===== src/rtl/clock_display_scan.sv =====
// clock_display_scan: multiplexed HH:MM seven-segment driver.
// Snapshots hours/minutes/alarm once per scan frame, blinks while the alarm
// is active and shows dashes for out-of-range fields. All outputs registered
// and computed from next state so they change with digit_idx.
module clock_display_scan #(
  parameter int SCAN_DIV     = 1000,
  parameter int BLINK_FRAMES = 64
) (
  input  logic       clk,
  input  logic       rst_n,
  input  logic       ena,
  input  logic [4:0] hours,
  input  logic [5:0] minutes,
  input  logic       alarm,
  output logic [6:0] seg,
  output logic [3:0] dig,
  output logic       colon
);

  localparam int SW = (SCAN_DIV > 1) ? $clog2(SCAN_DIV) : 1;
  localparam int FW = (BLINK_FRAMES > 1) ? $clog2(BLINK_FRAMES) : 1;
  localparam logic [SW-1:0] SCAN_LAST  = SW'(SCAN_DIV - 1);
  localparam logic [FW-1:0] FRAME_LAST = FW'(BLINK_FRAMES - 1);
  localparam logic [6:0]    SEG_DASH   = 7'h40;

  logic [SW-1:0] scan_cnt_q, scan_cnt_d;
  logic [1:0]    digit_idx_q, digit_idx_d;
  logic [4:0]    snap_h_q, snap_h_d;
  logic [5:0]    snap_m_q, snap_m_d;
  logic          snap_a_q, snap_a_d;
  logic [FW-1:0] frame_cnt_q, frame_cnt_d;
  logic          blink_ph_q, blink_ph_d;
  logic [6:0]    seg_q, seg_d;
  logic [3:0]    dig_q, dig_d;
  logic          colon_q, colon_d;

  logic          digit_wrap;
  logic          frame_edge;
  logic [3:0]    h_tens, h_units, m_tens, m_units;
  logic          h_ok, m_ok;

  function automatic logic [6:0] seg_code(input logic [3:0] v);
    case (v)
      4'd0:    seg_code = 7'h3F;
      4'd1:    seg_code = 7'h06;
      4'd2:    seg_code = 7'h5B;
      4'd3:    seg_code = 7'h4F;
      4'd4:    seg_code = 7'h66;
      4'd5:    seg_code = 7'h6D;
      4'd6:    seg_code = 7'h7D;
      4'd7:    seg_code = 7'h07;
      4'd8:    seg_code = 7'h7F;
      4'd9:    seg_code = 7'h6F;
      default: seg_code = 7'h00;
    endcase
  endfunction

  // Next-state for scan/frame/blink counters and snapshots, plus registered outputs from that next state.
  always_comb begin
    scan_cnt_d  = scan_cnt_q;
    digit_idx_d = digit_idx_q;
    snap_h_d    = snap_h_q;
    snap_m_d    = snap_m_q;
    snap_a_d    = snap_a_q;
    frame_cnt_d = frame_cnt_q;
    blink_ph_d  = blink_ph_q;
    seg_d       = 7'h00;
    dig_d       = 4'b0000;
    colon_d     = 1'b0;
    digit_wrap  = (scan_cnt_q == SCAN_LAST);
    frame_edge  = digit_wrap && (digit_idx_q == 2'd0);

    if (ena) begin
      if (digit_wrap) begin
        scan_cnt_d  = '0;
        digit_idx_d = digit_idx_q - 2'd1;
      end else begin
        scan_cnt_d = scan_cnt_q + SW'(1);
      end
      if (frame_edge) begin
        snap_h_d = hours;
        snap_m_d = minutes;
        snap_a_d = alarm;
        if (frame_cnt_q == FRAME_LAST) begin
          frame_cnt_d = '0;
          blink_ph_d  = ~blink_ph_q;
        end else begin
          frame_cnt_d = frame_cnt_q + FW'(1);
        end
      end
    end

    h_ok    = (snap_h_d <= 5'd23);
    m_ok    = (snap_m_d <= 6'd59);
    h_tens  = 4'(snap_h_d / 5'd10);
    h_units = 4'(snap_h_d % 5'd10);
    m_tens  = 4'(snap_m_d / 6'd10);
    m_units = 4'(snap_m_d % 6'd10);

    if (ena) begin
      colon_d = ~blink_ph_d;
      if (!(snap_a_d && blink_ph_d)) begin
        dig_d = 4'b0001 << digit_idx_d;
        case (digit_idx_d)
          2'd3:    seg_d = h_ok ? seg_code(h_tens)  : SEG_DASH;
          2'd2:    seg_d = h_ok ? seg_code(h_units) : SEG_DASH;
          2'd1:    seg_d = m_ok ? seg_code(m_tens)  : SEG_DASH;
          default: seg_d = m_ok ? seg_code(m_units) : SEG_DASH;
        endcase
      end
    end
  end

  // State and output registers with synchronous active-high reset.
  always_ff @(posedge clk) begin
    if (rst_n) begin
      scan_cnt_q  <= '0;
      digit_idx_q <= 2'd3;
      snap_h_q    <= '0;
      snap_m_q    <= '0;
      snap_a_q    <= 1'b0;
      frame_cnt_q <= '0;
      blink_ph_q  <= 1'b0;
      seg_q       <= '0;
      dig_q       <= '0;
      colon_q     <= 1'b0;
    end else begin
      scan_cnt_q  <= scan_cnt_d;
      digit_idx_q <= digit_idx_d;
      snap_h_q    <= snap_h_d;
      snap_m_q    <= snap_m_d;
      snap_a_q    <= snap_a_d;
      frame_cnt_q <= frame_cnt_d;
      blink_ph_q  <= blink_ph_d;
      seg_q       <= seg_d;
      dig_q       <= dig_d;
      colon_q     <= colon_d;
    end
  end

  assign seg   = seg_q;
  assign dig   = dig_q;
  assign colon = colon_q;

endmodule


===== config.mk =====
export PLATFORM = ihp-sg13g2
export DESIGN_NAME = clock_display_scan
export DESIGN_NICKNAME = d
export VERILOG_FILES = /design/src/rtl/clock_display_scan.sv
export SDC_FILE = /design/constraint.sdc
export NUM_CORES = 1
export LEC_CHECK = 0
export ABC_CLOCK_PERIOD_IN_PS = 5730
export BUFFER_PORTS_ARGS = -buffer_cell sg13g2_buf_2
export CAP_MARGIN = 0
export CORE_MARGIN = 20
export CORE_UTILIZATION = 50
export CTS_CLUSTER_SIZE = 4
export DETAILED_ROUTE_END_ITERATION = 12
export PLACE_DENSITY = 0.68
export SYNTH_ARGS = -nofsm -noshare
export SYNTH_HDL_FRONTEND = slang
export SYNTH_SLANG_ARGS = --single-unit

===== constraint.sdc =====
create_clock -name clk -period 5.73 [get_ports clk]
set_clock_uncertainty 0.15 [all_clocks]
set_input_delay 1.146 -clock clk [delete_from_list [all_inputs] [get_ports clk]]
set_output_delay 1.146 -clock clk [all_outputs]
set_load 0.05 [all_outputs]

### After elaboration in Yosys (flattened, before gate mapping)

Memory sizes are Yosys's and may differ from the RTL's.
Index checks and enable logic that the tools add are counted.

* flip-flop bits (word level): 43
* memory bits (read-only): 448
* memories kept: 4

* divide/modulo/power cells: 4
* muxes and demuxes: 18
* $add $sub $neg: 3
* equality and inequality tests: 5
* shifts and indexed selects: 1
* reduce and logical (&&, ||, !) cells: 6
* bitwise operators: 3
* magnitude comparators: 2

Memory list
* (no name shown): words 16, width 7, rd ports 1, clocked after Yosys merged registers in 0, write ports 0, RTL line 43 `case (v)`
* (no name shown): words 16, width 7, rd ports 1, clocked after Yosys merged registers in 0, write ports 0, RTL line 43
* (no name shown): words 16, width 7, rd ports 1, clocked after Yosys merged registers in 0, write ports 0, RTL line 43
* (no name shown): words 16, width 7, rd ports 1, clocked after Yosys merged registers in 0, write ports 0, RTL line 43

Operators by type and width (number)
* 2-to-1 mux 7 bit: 4
* one-hot mux 7 bit (3 select lines): 1
* 2-to-1 mux 6 bit: 3
* adder 10 x 1 -> 10 bit (second input constant): 1
* == test 10 bit (second input constant): 1
* 2-to-1 mux 10 bit: 1
* 2-to-1 mux 5 bit: 2
* adder 6 x 1 -> 6 bit (second input constant): 1
* divider 6 x 4 -> 6 bit (second input constant): 1
* == test 6 bit (second input constant): 1
* less-or-equal comparator 6 bit (second input constant): 1
* remainder unit 6 x 4 -> 6 bit (second input constant): 1
* divider 5 x 4 -> 5 bit (second input constant): 1
* less-or-equal comparator 5 bit (second input constant): 1
* remainder unit 5 x 4 -> 5 bit (second input constant): 1
* 2-to-1 mux 1 bit: 5
* == test 2 bit (second input constant): 2
* 2-to-1 mux 2 bit: 2
* << shifter 1 x 2 -> 4 bit (first input constant): 1
* NOT 1 bit: 3
* OR reduction 3 bit: 1
* == test 2 x 1 -> 1 bit (second input constant): 1
* logical AND 1 bit: 2
* logical NOT 2 bit: 1
* other kinds (3): 3

### Logic depth before layout (Yosys ltp)

Gate-level depths: netlist of run 1.
An unclocked memory read counts as a cell.

* word-level depth: 8
* gate-level depth with buffers: 13
* gate-level depth less buffers: 8

### Least setup slack after synthesis of run 1

No wires, ideal clock.

* path kind: input to register
* start: input ena
* end: register seg_q[5] (netlist: seg[5])
* setup time: 0.125 ns
* arrival: 2.443 ns
* setup slack: 3.012 ns
* cell stages on the path: 12
* cell sequence: nand4_1 -> buf_2 -> or4_1 -> buf_2 -> buf_2 -> buf_2 -> nor4_1 -> a21oi_1 -> a221oi_1 -> o21ai_1 -> a221oi_1 -> a21oi_1

* word-level cells in the longest chain between the ends: 5
* elaborated cells between the ends (all ways): 26

RTL lines
* from (decl): RTL line 11 `input logic ena,`
* 2-to-1 mux 6 bit / 2-to-1 mux 5 bit (equally long branches): RTL line 73 `if (ena) begin`
* remainder unit 6 x 4 -> 6 bit (tied with other cells): RTL line 98 `m_units = 4'(snap_m_d % 6'd10);`
* memory read (16 x 7 bit)
* 2-to-1 mux 7 bit (on tied branches)
* one-hot mux 7 bit (3 select lines): RTL line 104 `case (digit_idx_d)`
* to (signal assigned): RTL line 135 `seg_q <= seg_d;`
* to (decl): RTL line 33 `logic [6:0] seg_q, seg_d;`

Several ways; a longest one is shown, not always the timed one.
A chain may end at the register's enable or synchronous reset.

### Final worst setup path of run 1

* start: input ena
* end: register seg_q[3] (netlist: seg[3])

The elaborated chain is that of the path after synthesis.

==> results of run 1 <==
==> cells in the mapped netlist <==
master | count | area (um2)
nor2_2 | 1 | 10.9
or3_1 | 3 | 38.1
nor3_1 | 15 | 136
dfrbpq_1 | 43 | 2110
xnor2_1 | 14 | 203
nand2_1 | 51 | 370
nor2_1 | 66 | 479
nand3_1 | 33 | 299
a21oi_1 | 40 | 363
a221oi_1 | 20 | 290
nor4_1 | 6 | 65.3
nand2_2 | 2 | 21.8
buf_8 | 1 | 23.6
and3_1 | 7 | 88.9
o21ai_1 | 52 | 472
a21o_1 | 12 | 152
and2_1 | 17 | 154
nor2b_1 | 11 | 99.8
and4_1 | 4 | 58.1
nor4_2 | 2 | 43.5
nand4_1 | 30 | 327
or2_1 | 2 | 18.1
a22oi_1 | 9 | 97.6
inv_1 | 18 | 98.0
xor2_1 | 11 | 160
or4_1 | 7 | 102
buf_2 | 16 | 145
mux2_1 | 17 | 308
nand3b_1 | 5 | 63.5
buf_1 | 43 | 312
tiehi | 1 | 7.26
nand2b_1 | 18 | 163
==> logic make-up (layout without fill, tap and decap cells) <==
group / count (synthesis) / after routing / share of synthesized area
and+or+nand+nor: 280 / 280 / 0.349
AOI/OAI and AO/OA: 133 / 133 / 0.189
buffers and inverters: 78 / 100 / 0.0795
DFF: 43 / 43 / 0.289
xor gates and xnor gates: 25 / 25 / 0.0499
muxes: 17 / 17 / 0.0424
other: 1 / 43 / 0.000997
==> tightest hold or removal path: stages, from the launching register on <==
cell and delay, ns:
dfrbpq_1 0.19, xor2_1 0.09, nor2_1 0.04
==> how the worst max path moves through the flow <==
stage	start	to	slack, ns	cells past startpoint
floorplan	ena	seg[5]	3.01	12
global placement	ena	seg[3]	2.37	10
detailed placement	ena	seg[3]	2.28	10
CTS	ena	seg[3]	2.54	10
global route	ena	seg[0]	2.39	12
finish	ena	seg[3]	2.55	10
==> metrics by stage <==
stage,power (W),hold slack [ns],cells,instance area (um2),util
4_1_cts,0.000586,0.205,641,7800,0.553
6_report,0.000582,0.196,641,7800,0.553
3_3_place_gp,0.000451,0.180,627,7640,0.541
3_5_place_dp,0.000451,0.186,627,7640,0.541
2_1_floorplan,0.000439,0.159,619,7580,-
5_1_grt,0.000602,0.225,641,7800,0.553
==> power groups by stage <==
stage / clock network (W) / registers (W) / logic (W)
finish: 0.000136 / 0.000408 / 0.0000382
global route: 0.000153 / 0.000408 / 0.0000420
CTS: 0.000141 / 0.000408 / 0.0000372
detailed placement: 0 / 0.000414 / 0.0000371
global placement: 0 / 0.000414 / 0.0000369
floorplan: 0 / 0.000418 / 0.0000213
==> area by class of cell <==
type,instances,area (um2),share of cell area
Clock inverter,5,27.2,0.00349
Sequential cell,43,2110,0.270
Timing Repair Buffer,68,541,0.0693
Tie cell,43,312,0.0400
Inverter,18,98.0,0.0126
Multi-Input combinational cell,455,4580,0.588
Clock buffer,9,131,0.0167
==> routing by layer <==
metal / vias up / wire, um
Metal2: 2013 / 7580
Metal1: 2154 / -
Metal3: 297 / 7610
Metal4: 28 / 1500
Metal5: - / 156
==> sequential cells by signal, indices dropped and copies added (netlist names) <==
signal,cells
snap_h_q,5
digit_idx_q,2
scan_cnt_q,10
frame_cnt_q,6
snap_a_q,1
blink_ph_q,1
dig,4
seg,7
colon,1
snap_m_q,6
==> results by group, run 1 <==
Hold path
  • WHS Path Cells: 2
  • WHS Endpoint: frame_cnt_q[1]
  • HP Class: flip-flop to flip-flop
  • Worst hold start: frame_cnt_q[1]

Worst setup path
  • CP max stage cell: or4_1
  • Worst r2r src: scan_cnt_q[1]
  • Worst Path Arrival: 3.13 ns
  • Nature of the critical path endpoint: flip-flop
  • Worst path top cell family by delay: simple AND/OR/NAND/NOR gates
  • Req. time, crit path: 5.68 ns
  • Setup CP Type: primary input to flip-flop
  • FF-to-FF setup slack: 3.32 ns
  • Crit path cell chain: buf_2 -> nand4_1 -> or4_1 -> o21ai_1 -> and2_1 -> buf_1 -> mux2_1 -> o21ai_1 -> nand4_1 -> a21oi_1
  • Crit path largest cell delay: 0.38 ns
  • Critical path peak fanout: 8
  • CP startpoint kind: primary input
  • Buffers & Inverters on Critical Path: 2
  • RR Endpoint: seg[3]
  • R2R cell count: 9

Clocking
  • Sink Count: 43
  • Num CTS Buffers: 9
  • Max clock buf depth: 2
  • Skew-Pair Late Insertion Delay: 0.23 ns
  • CTS clk-pin slew, worst paths: 0.05 ns
  • Post-CTS Resized: 0
  • CTS tree: done
  • Setup bufs post-CTS: 0
  • H-Tree Depth: 3
  • Post-CTS Hold Fix Bufs: 0
  • Clock Root Buffer: buf_4

Global route
  • GR peak layer: Metal2
  • Metal2 GRT Util: 0.213
  • First-pass GRT wire length: 26800 um
  • Global Route Usage Sum: 0.0885
  • Global route overflow: 0
  • Metal4 Use GR: 0.00387
  • Vias in the first global route: 4323
  • Global Route Metal3 Usage: 0.145
  • Largest net degree at the start of global routing: 9
  • Initial antenna violation count: 0

Power and ir drop
  • Reg power frac: 0.701
  • Switching pwr: 0.000103 W
  • Peak supply drop: 2.38 mV
  • Power per cell area: 74.6 nW/um2
  • Switch share: 0.176
  • Clock power share: 0.233
  • Pint: 0.000479 W
  • Static Leakage: 417 nW
  • Gate power share: 0.066

Die
  • Tapcell Cnt: 0
  • Num rows: 31
  • CORE AREA: 14100 um2
  • IO Pins: 27
  • Die Y: 161 um
  • Die area: 25800 um2
  • DIE WIDTH: 161 um
  • Initial Utilization: 0.515

Finish
  • Antenna diode count: 0
  • Commonest non-fill, non-tap cell in the layout: nor2_1
  • Final #Nets: 653
  • Share of layout cells above drive strength 1: 0.0624
  • Fillers: 843
  • P&R area growth vs syn: 7.18%
  • Most frequent cells in the layout: nor2_1 (66), o21ai_1 (52), nand2_1 (51), dfrbpq_1 (43), tiehi (43)

Synth
  • Mean Syn Cell Area: 12.6 um2
  • Cells after Synth: 577
  • Ys Warns: 1
  • Netlist cell types: 32
  • Synthesis-stage register bit count: 43
  • Synthesized area: 7280 um2
  • Seq/Total Area, Yosys: 0.289

STA
  • Unrepaired setup endpoints after global routing: false
  • Max frequency: 315 MHz
  • Final setup viols: 0
  • Fin. Hold Viols: 0
  • Final Cycle Share: 0.554
  • Max-fanout violation count: 0
  • Final setup TNS: 0 ns
  • Max Slew Vio Count: 0
  • Tmin final: 3.18 ns
  • Actual slew at the worst max-slew pin: 0.463 ns
  • Worst-case headroom to the max-slew limit: 0.816
  • Final Worst Setup Slack: 2.55 ns

Route
  • Routed length per instance: 26.3 um
  • DRT iter0 DRCs: 355
  • DR vias: 4492
  • Routed Wire Length: 16800 um
  • Vias/cell: 7.01
  • DR DRC count: 0
  • Antenna-violating nets left: 0
  • DR pass1 iterations: 4

Placed design
  • Gpl congestion: 0.496
  • Port Buffers: 26
  • HPWL after DPL: 13500 um
  • Setup WS pre-CTS: 2.28 ns

Run
  • Max cap viols: 0

Outcome
  • Status: finished, final reports clean
Power figures use the tool's default switching activity.
==> run 2: changes to the inputs <==
Settings changed: ABC_CLOCK_PERIOD_IN_PS 5730 to 2600, PLACE_DENSITY 0.68 to 0.71.
Clock period 5.73 ns to 2.6 ns, I/O delays scaled along.
==> run 2 against run 1 <==
Effect of this change: global-route usage rose by 0.26 points; critical path depth increased by 2; hold slack improved by 0.0042 ns; wire length increased by 3.2%; die area unchanged; cell area grew 2.6%; largest power group unchanged.
==> results by group, run 2 (synthesis results as in run 1) <==
Power and ir drop
  • Peak supply drop: 6.21 mV (+160%)
  • Static Leakage: 411 nW (-1.4%)
  • Reg power frac: 0.703 (+0.002)
  • Switching pwr: 0.000223 W (+120%)
  • Switch share: 0.174 (-0.00233)
  • Tot Pwr: 0.00128 W (+120%)
  • Pint: 0.00106 W (+120%)
  • Gate power share: 0.067 (about the same)
  • Power per cell area: 160 nW/um2 (+110%)
  • Clock power share: 0.230 (-0.003)

Clocking
  • Clock Root Buffer: buf_4
  • Max clock buf depth: 2 (unchanged)
  • Sink Count: 43 (unchanged)
  • CTS tree: done
  • Post-CTS Hold Fix Bufs: 0 (unchanged)
  • CTS clk-pin slew, worst paths: 0.06 ns (about the same)
  • Setup bufs post-CTS: 0 (unchanged)
  • Num CTS Buffers: 9 (unchanged)
  • Post-CTS Resized: 0 (unchanged)
  • Skew-Pair Late Insertion Delay: 0.24 ns (about the same)
  • H-Tree Depth: 3 (unchanged)

Die
  • Die Y: 161 um (unchanged)
  • IO Pins: 27 (unchanged)
  • Num rows: 31 (unchanged)
  • DIE WIDTH: 161 um (unchanged)
  • Die area: 25800 um2 (unchanged)
  • Initial Utilization: 0.515 (unchanged)
  • CORE AREA: 14100 um2 (unchanged)
  • Tapcell Cnt: 0 (unchanged)

Route
  • Antenna-violating nets left: 0 (unchanged)
  • Routed Wire Length: 17400 um (+3.2%)
  • Vias/cell: 6.88 (-1.8%)
  • DR DRC count: 0 (unchanged)
  • Routed length per instance: 26.3 um (about the same)
  • DR pass1 iterations: 5 (+1)
  • DRT iter0 DRCs: 407 (+15%)
  • DR vias: 4550 (+1.3%)

Worst setup path
  • CP startpoint kind: primary input
  • Critical path peak fanout: 8 (unchanged)
  • Nature of the critical path endpoint: flip-flop
  • Req. time, crit path: 2.55 ns (-3.13 ns)
  • Worst Path Arrival: 2.35 ns (-0.78 ns)
  • Setup CP Type: primary input to flip-flop

STA
  • Actual slew at the worst max-slew pin: 0.359 ns (-0.104 ns)
  • Worst-case headroom to the max-slew limit: 0.857 (+0.0414)
  • Final Worst Setup Slack: 0.203 ns (-2.35 ns)
  • Unrepaired setup endpoints after global routing: false
  • Final setup TNS: 0 ns (unchanged)
  • Fin. Hold Viols: 0 (unchanged)
  • Max frequency: 417 MHz
  • Final setup viols: 0 (unchanged)
  • Tmin final: 2.40 ns
  • Worst hold slack: 0.200 ns (+0.00424 ns)
  • Max-fanout violation count: 0 (unchanged)
  • Max Slew Vio Count: 0 (unchanged)
  • Final Cycle Share: 0.922

Finish
  • Most frequent cells in the layout: nor2_1 (66), buf_1 (54), o21ai_1 (52), nand2_1 (51)
  • Max reg flops: 10 (unchanged)
  • Multi-input gate area: 4580 um2 (unchanged)
  • Reg with most FFs: scan_cnt_q
  • Final #Nets: 673 (+3.1%)
  • Fin util: 0.567 (+0.0144)
  • P&R area growth vs syn: 9.97%
  • Share of layout cells above drive strength 1: 0.0726 (+0.0102)
  • Seq. cell area: 2110 um2 (unchanged)
  • Commonest non-fill, non-tap cell in the layout: nor2_1
  • Fillers: 825 (-2.1%)
  • Antenna diode count: 0 (unchanged)

Global route
  • Initial antenna violation count: 0 (unchanged)
  • Vias in the first global route: 4336 (+0.30%)
  • First-pass GRT wire length: 27500 um (+2.4%)
  • Global Route Usage Sum: 0.0911 (+0.00264)
  • Global route overflow: 0 (unchanged)
  • Largest net degree at the start of global routing: 9 (unchanged)

Hold path
  • HP Class: flip-flop to flip-flop

Placed design
  • Setup WS pre-CTS: 0.00207 ns (-2.28 ns)
  • Port Buffers: 26 (unchanged)
  • Gpl congestion: 0.586 (+18%)
  • HPWL after DPL: 14100 um (+4.0%)

Run
  • Max cap viols: 0 (unchanged)

Outcome
  • Status: finished, final reports clean
==> run 2: area by class of cell <==
class / count / share of cell area
clock buffers: 9 / 0.0163
clock inverters: 5 / 0.00340
inverters: 18 / 0.0122
multi-input cells: 455 / 0.573
flip-flops and latches: 43 / 0.263
tie cells: 43 / 0.0390
repair buffers: 88 / 0.0929
==> run 2: metrics by stage <==
stage	std cells	area (um2)
final	661	8000
after global routing	661	8000
after CTS	661	8000
after detailed placement	647	7850
after global placement	647	7850
after floorplan	619	7580
==> run 2: metal layers <==
layer | wire length, um | track usage | part of all wire | vias to the layer above
Metal4 | 1660 | 0.00756 | 0.095 | 17
Metal3 | 7790 | 0.144 | 0.45 | 295
Metal5 | 91 | 0.000545 | 0.0052 | -
Metal1 | - | - | - | 2190
Metal2 | 7840 | 0.222 | 0.45 | 2048
==> run 2: worst paths after layout <==
path	from	to	slack [ns]	cells after the start
worst min register to register	frame_cnt_q[1]	frame_cnt_q[1]	0.20	2
worst max register to register	scan_cnt_q[7]	seg[6]	0.32	11
worst max-delay path	ena	seg[6]	0.20	12
worst min-delay path	frame_cnt_q[1]	frame_cnt_q[1]	0.20	2
==> run 2: critical path, stage by stage <==
cell and delay (ns):
buf_2 0.08, nand4_1 0.24, nor4_2 0.23, buf_8 0.13
buf_1 0.09, buf_1 0.18, a21oi_1 0.13, a21oi_1 0.23
a21oi_1 0.12, o21ai_1 0.17, a221oi_1 0.13, a21oi_1 0.08
==> run 2: power by group through the flow <==
stage,logic (W),clock network (W),registers (W)
after floorplan,0.0000468,0,0.000922
after global placement,0.0000828,0,0.000912
after detailed placement,0.0000829,0,0.000912
after CTS,0.0000832,0.000306,0.000899
after global routing,0.0000934,0.000330,0.000899
final,0.0000854,0.000295,0.000900
==> run 3: changes to the inputs <==
--- a/config.mk
+++ b/config.mk
@@ -10,8 +10,8 @@
 export CAP_MARGIN = 0
 export CORE_MARGIN = 20
-export CORE_UTILIZATION = 50
+export CORE_UTILIZATION = 57
 export CTS_CLUSTER_SIZE = 4
 export DETAILED_ROUTE_END_ITERATION = 12
-export PLACE_DENSITY = 0.71
+export PLACE_DENSITY = 0.86
 export SYNTH_ARGS = -nofsm -noshare
 export SYNTH_HDL_FRONTEND = slang
==> constraint.sdc (replaced) <==
create_clock -name clk -period 2.6 [get_ports clk]
set_clock_uncertainty 0.15 [all_clocks]
set_input_delay 0.13 -clock clk [delete_from_list [all_inputs] [get_ports clk]]
set_output_delay 0.13 -clock clk [all_outputs]
set_load 0.05 [all_outputs]
==> run 3 against run 2 <==
Effect of this change: via count rose by 0.51%; count of clock-buffer cells in the layout did not move; sequential power barely moved; register-to-register slack got worse by 0.06 ns; global-route usage rose by 0.55 points; sequential share of layout area rose by 0.10 points; cell count fell by 0.76%; critical path type unchanged; largest power group unchanged; highest routed layer unchanged.
==> results by group, run 3 (synthesis results as in run 1) <==
Outcome
  • Status: finished, final reports clean

Hold path
  • Worst hold start: hours[1]
  • HP Class: primary input to flip-flop

Finish
  • Reg with most FFs: scan_cnt_q
  • Fillers: 678 (-18%)
  • Fin util: 0.645 (+0.0779)
  • Seq. cell area: 2110 um2 (unchanged)
  • Commonest non-fill, non-tap cell in the layout: nor2_1
  • Max reg flops: 10 (unchanged)
  • Antenna diode count: 0 (unchanged)
  • Multi-input gate area: 4580 um2 (unchanged)
  • Share of layout cells above drive strength 1: 0.0671 (-0.00554)
  • Most frequent cells in the layout: nor2_1 (66), o21ai_1 (52), nand2_1 (51), buf_1 (50)
  • P&R area growth vs syn: 9.55%
  • Final #Nets: 668 (-0.74%)
  • Final Non-Filler Cells: 656 (-0.76%)

Power and ir drop
  • Pint: 0.00106 W (+0.35%)
  • Clock power share: 0.229 (about the same)
  • Power per cell area: 161 nW/um2 (+0.68%)
  • Static Leakage: 303 nW (-26%)
  • Reg power frac: 0.701 (-0.002)
  • Switch share: 0.174 (-0.000450)
  • Switching pwr: 0.000223 W (about the same)
  • Gate power share: 0.070 (+0.003)
  • Peak supply drop: 2.52 mV (-59%)

Clocking
  • CTS tree: done
  • Max clock buf depth: 2 (unchanged)
  • Clock Root Buffer: buf_4
  • CTS clk-pin slew, worst paths: 0.05 ns (about the same)
  • H-Tree Depth: 3 (unchanged)
  • Post-CTS Resized: 0 (unchanged)
  • Num CTS Buffers: 9 (unchanged)
  • Sink Count: 43 (unchanged)
  • Skew-Pair Late Insertion Delay: 0.23 ns (about the same)

Placed design
  • HPWL after DPL: 13700 um (-2.8%)
  • Gpl congestion: 0.534 (-8.8%)
  • Post-Place Cells: 638 (-1.4%)
  • Port Buffers: 26 (unchanged)

Die
  • Num rows: 29 (-6.5%)
  • Initial Utilization: 0.589 (+0.0731)
  • DIE WIDTH: 153 um (-4.8%)
  • Die area: 23400 um2 (-9.3%)
  • CORE AREA: 12400 um2 (-12%)
  • Tapcell Cnt: 0 (unchanged)
  • Die Y: 153 um (-4.8%)
  • IO Pins: 27 (unchanged)

Route
  • DRT iter0 DRCs: 499 (+23%)
  • Metal3 WL: 7390 um (-5.2%)
  • Antenna-violating nets left: 0 (unchanged)
  • Wl on Metal2: 7540 um (-3.9%)
  • DR WL Metal4: 1860 um (+12%)
  • Routed Wire Length: 16900 um (-2.6%)
  • DR pass1 iterations: 5 (unchanged)
  • DR DRC count: 0 (unchanged)
  • Routed length per instance: 25.8 um (-1.9%)
  • DR vias: 4573 (+0.51%)
  • Vias/cell: 6.97 (+1.3%)

Worst setup path
  • Worst r2r src: scan_cnt_q[1]
  • Critical path peak fanout: 8 (unchanged)
  • CP startpoint kind: primary input
  • Req. time, crit path: 2.55 ns (about the same)
  • Nature of the critical path endpoint: flip-flop
  • R2R cell count: 10 (-1)
  • RR Endpoint: seg[0]
  • Origin of the worst setup path: ena
  • CP endpoint: seg[0]
  • Setup CP Type: primary input to flip-flop
  • Worst Path Arrival: 2.40 ns (+0.05 ns)
  • FF-to-FF setup slack: 0.26 ns (-0.06 ns)

Global route
  • First-pass GRT wire length: 26800 um (-2.5%)
  • Global Route Usage Sum: 0.0966 (+0.00551)
  • Vias in the first global route: 4336 (unchanged)
  • Initial antenna violation count: 0 (unchanged)
  • Global route overflow: 0 (unchanged)
  • Largest net degree at the start of global routing: 9 (unchanged)

STA
  • Max Slew Vio Count: 0 (unchanged)
  • Max-fanout violation count: 0 (unchanged)
  • Worst hold slack: 0.0848 ns (-0.115 ns)
  • Worst-case headroom to the max-slew limit: 0.828 (-0.0294)
  • Max frequency: 407 MHz (-2.4%)
  • Tmin final: 2.45 ns (+0.0578 ns)
  • Final setup viols: 0 (unchanged)
  • Actual slew at the worst max-slew pin: 0.432 ns (+0.0737 ns)
  • Fin. Hold Viols: 0 (unchanged)
  • Unrepaired setup endpoints after global routing: false
  • Final Cycle Share: 0.944 (+0.0222)
  • Final setup TNS: 0 ns (unchanged)

Run
  • Max cap viols: 0 (unchanged)
==> run 3: final cells by class <==
| class | instances | area share |
|---|---|---|
| repair buffers | 83 | 0.0894 |
| clock inverters | 5 | 0.00341 |
| multi-input cells | 455 | 0.575 |
| inverters | 18 | 0.0123 |
| clock buffers | 9 | 0.0164 |
| flip-flops and latches | 43 | 0.264 |
| tie cells | 43 | 0.0391 |
==> run 3: worst min path at each step <==
stage | to | slack [ns] | cells after the start
3_5_place_dp | frame_cnt_q[3] | 0.16 | 2
3_3_place_gp | frame_cnt_q[3] | 0.15 | 2
6_report | snap_h_q[1] | 0.08 | 3
2_1_floorplan | scan_cnt_q[0] | 0.09 | 2
5_1_grt | snap_h_q[1] | 0.11 | 3
4_1_cts | snap_h_q[1] | 0.07 | 3
==> run 3: power groups by stage <==
stage | sequential, W | clock, W | combinational, W
6_report | 0.000899 | 0.000294 | 0.0000894
5_1_grt | 0.000898 | 0.000331 | 0.0000971
4_1_cts | 0.000899 | 0.000305 | 0.0000874
3_5_place_dp | 0.000911 | 0 | 0.0000843
3_3_place_gp | 0.000911 | 0 | 0.0000826
2_1_floorplan | 0.000922 | 0 | 0.0000468
==> run 3: metrics by stage <==
stage | power (W) | area, um2 | setup WS (ns)
floorplan | 0.000968 | 7580 | 0.820
global placement | 0.000994 | 7760 | 0.358
detailed placement | 0.000996 | 7760 | 0.214
CTS | 0.00129 | 7960 | 0.0955
global route | 0.00133 | 7970 | 0.0230
finish | 0.00128 | 7970 | 0.145
==> run 3: repair_timing <==
action,4_1_cts,5_1_grt
hold buffers,3,0
endpoints found under the setup margin,0,2
setup buffers,0,1
hold endpoints to repair,6,0
==> run 3: layer usage <==
layer	part of all wire	GRT usage	vias up
Metal1	-	-	2183
Metal2	0.45	0.238	2015
Metal3	0.44	0.152	357
Metal4	0.11	0.00780	18
Metal5	0.0085	0	-
==> run 3: worst max-delay path: stages <==
cell and delay, ns:
dlygate4sd3_1 0.34, buf_2 0.10, nand4_1 0.28, nor4_2 0.14, buf_2 0.15, buf_1 0.17, nand3_1 0.31, nand2_1 0.25
nor2_1 0.08, a221oi_1 0.17, nand3_1 0.16, a21oi_1 0.11
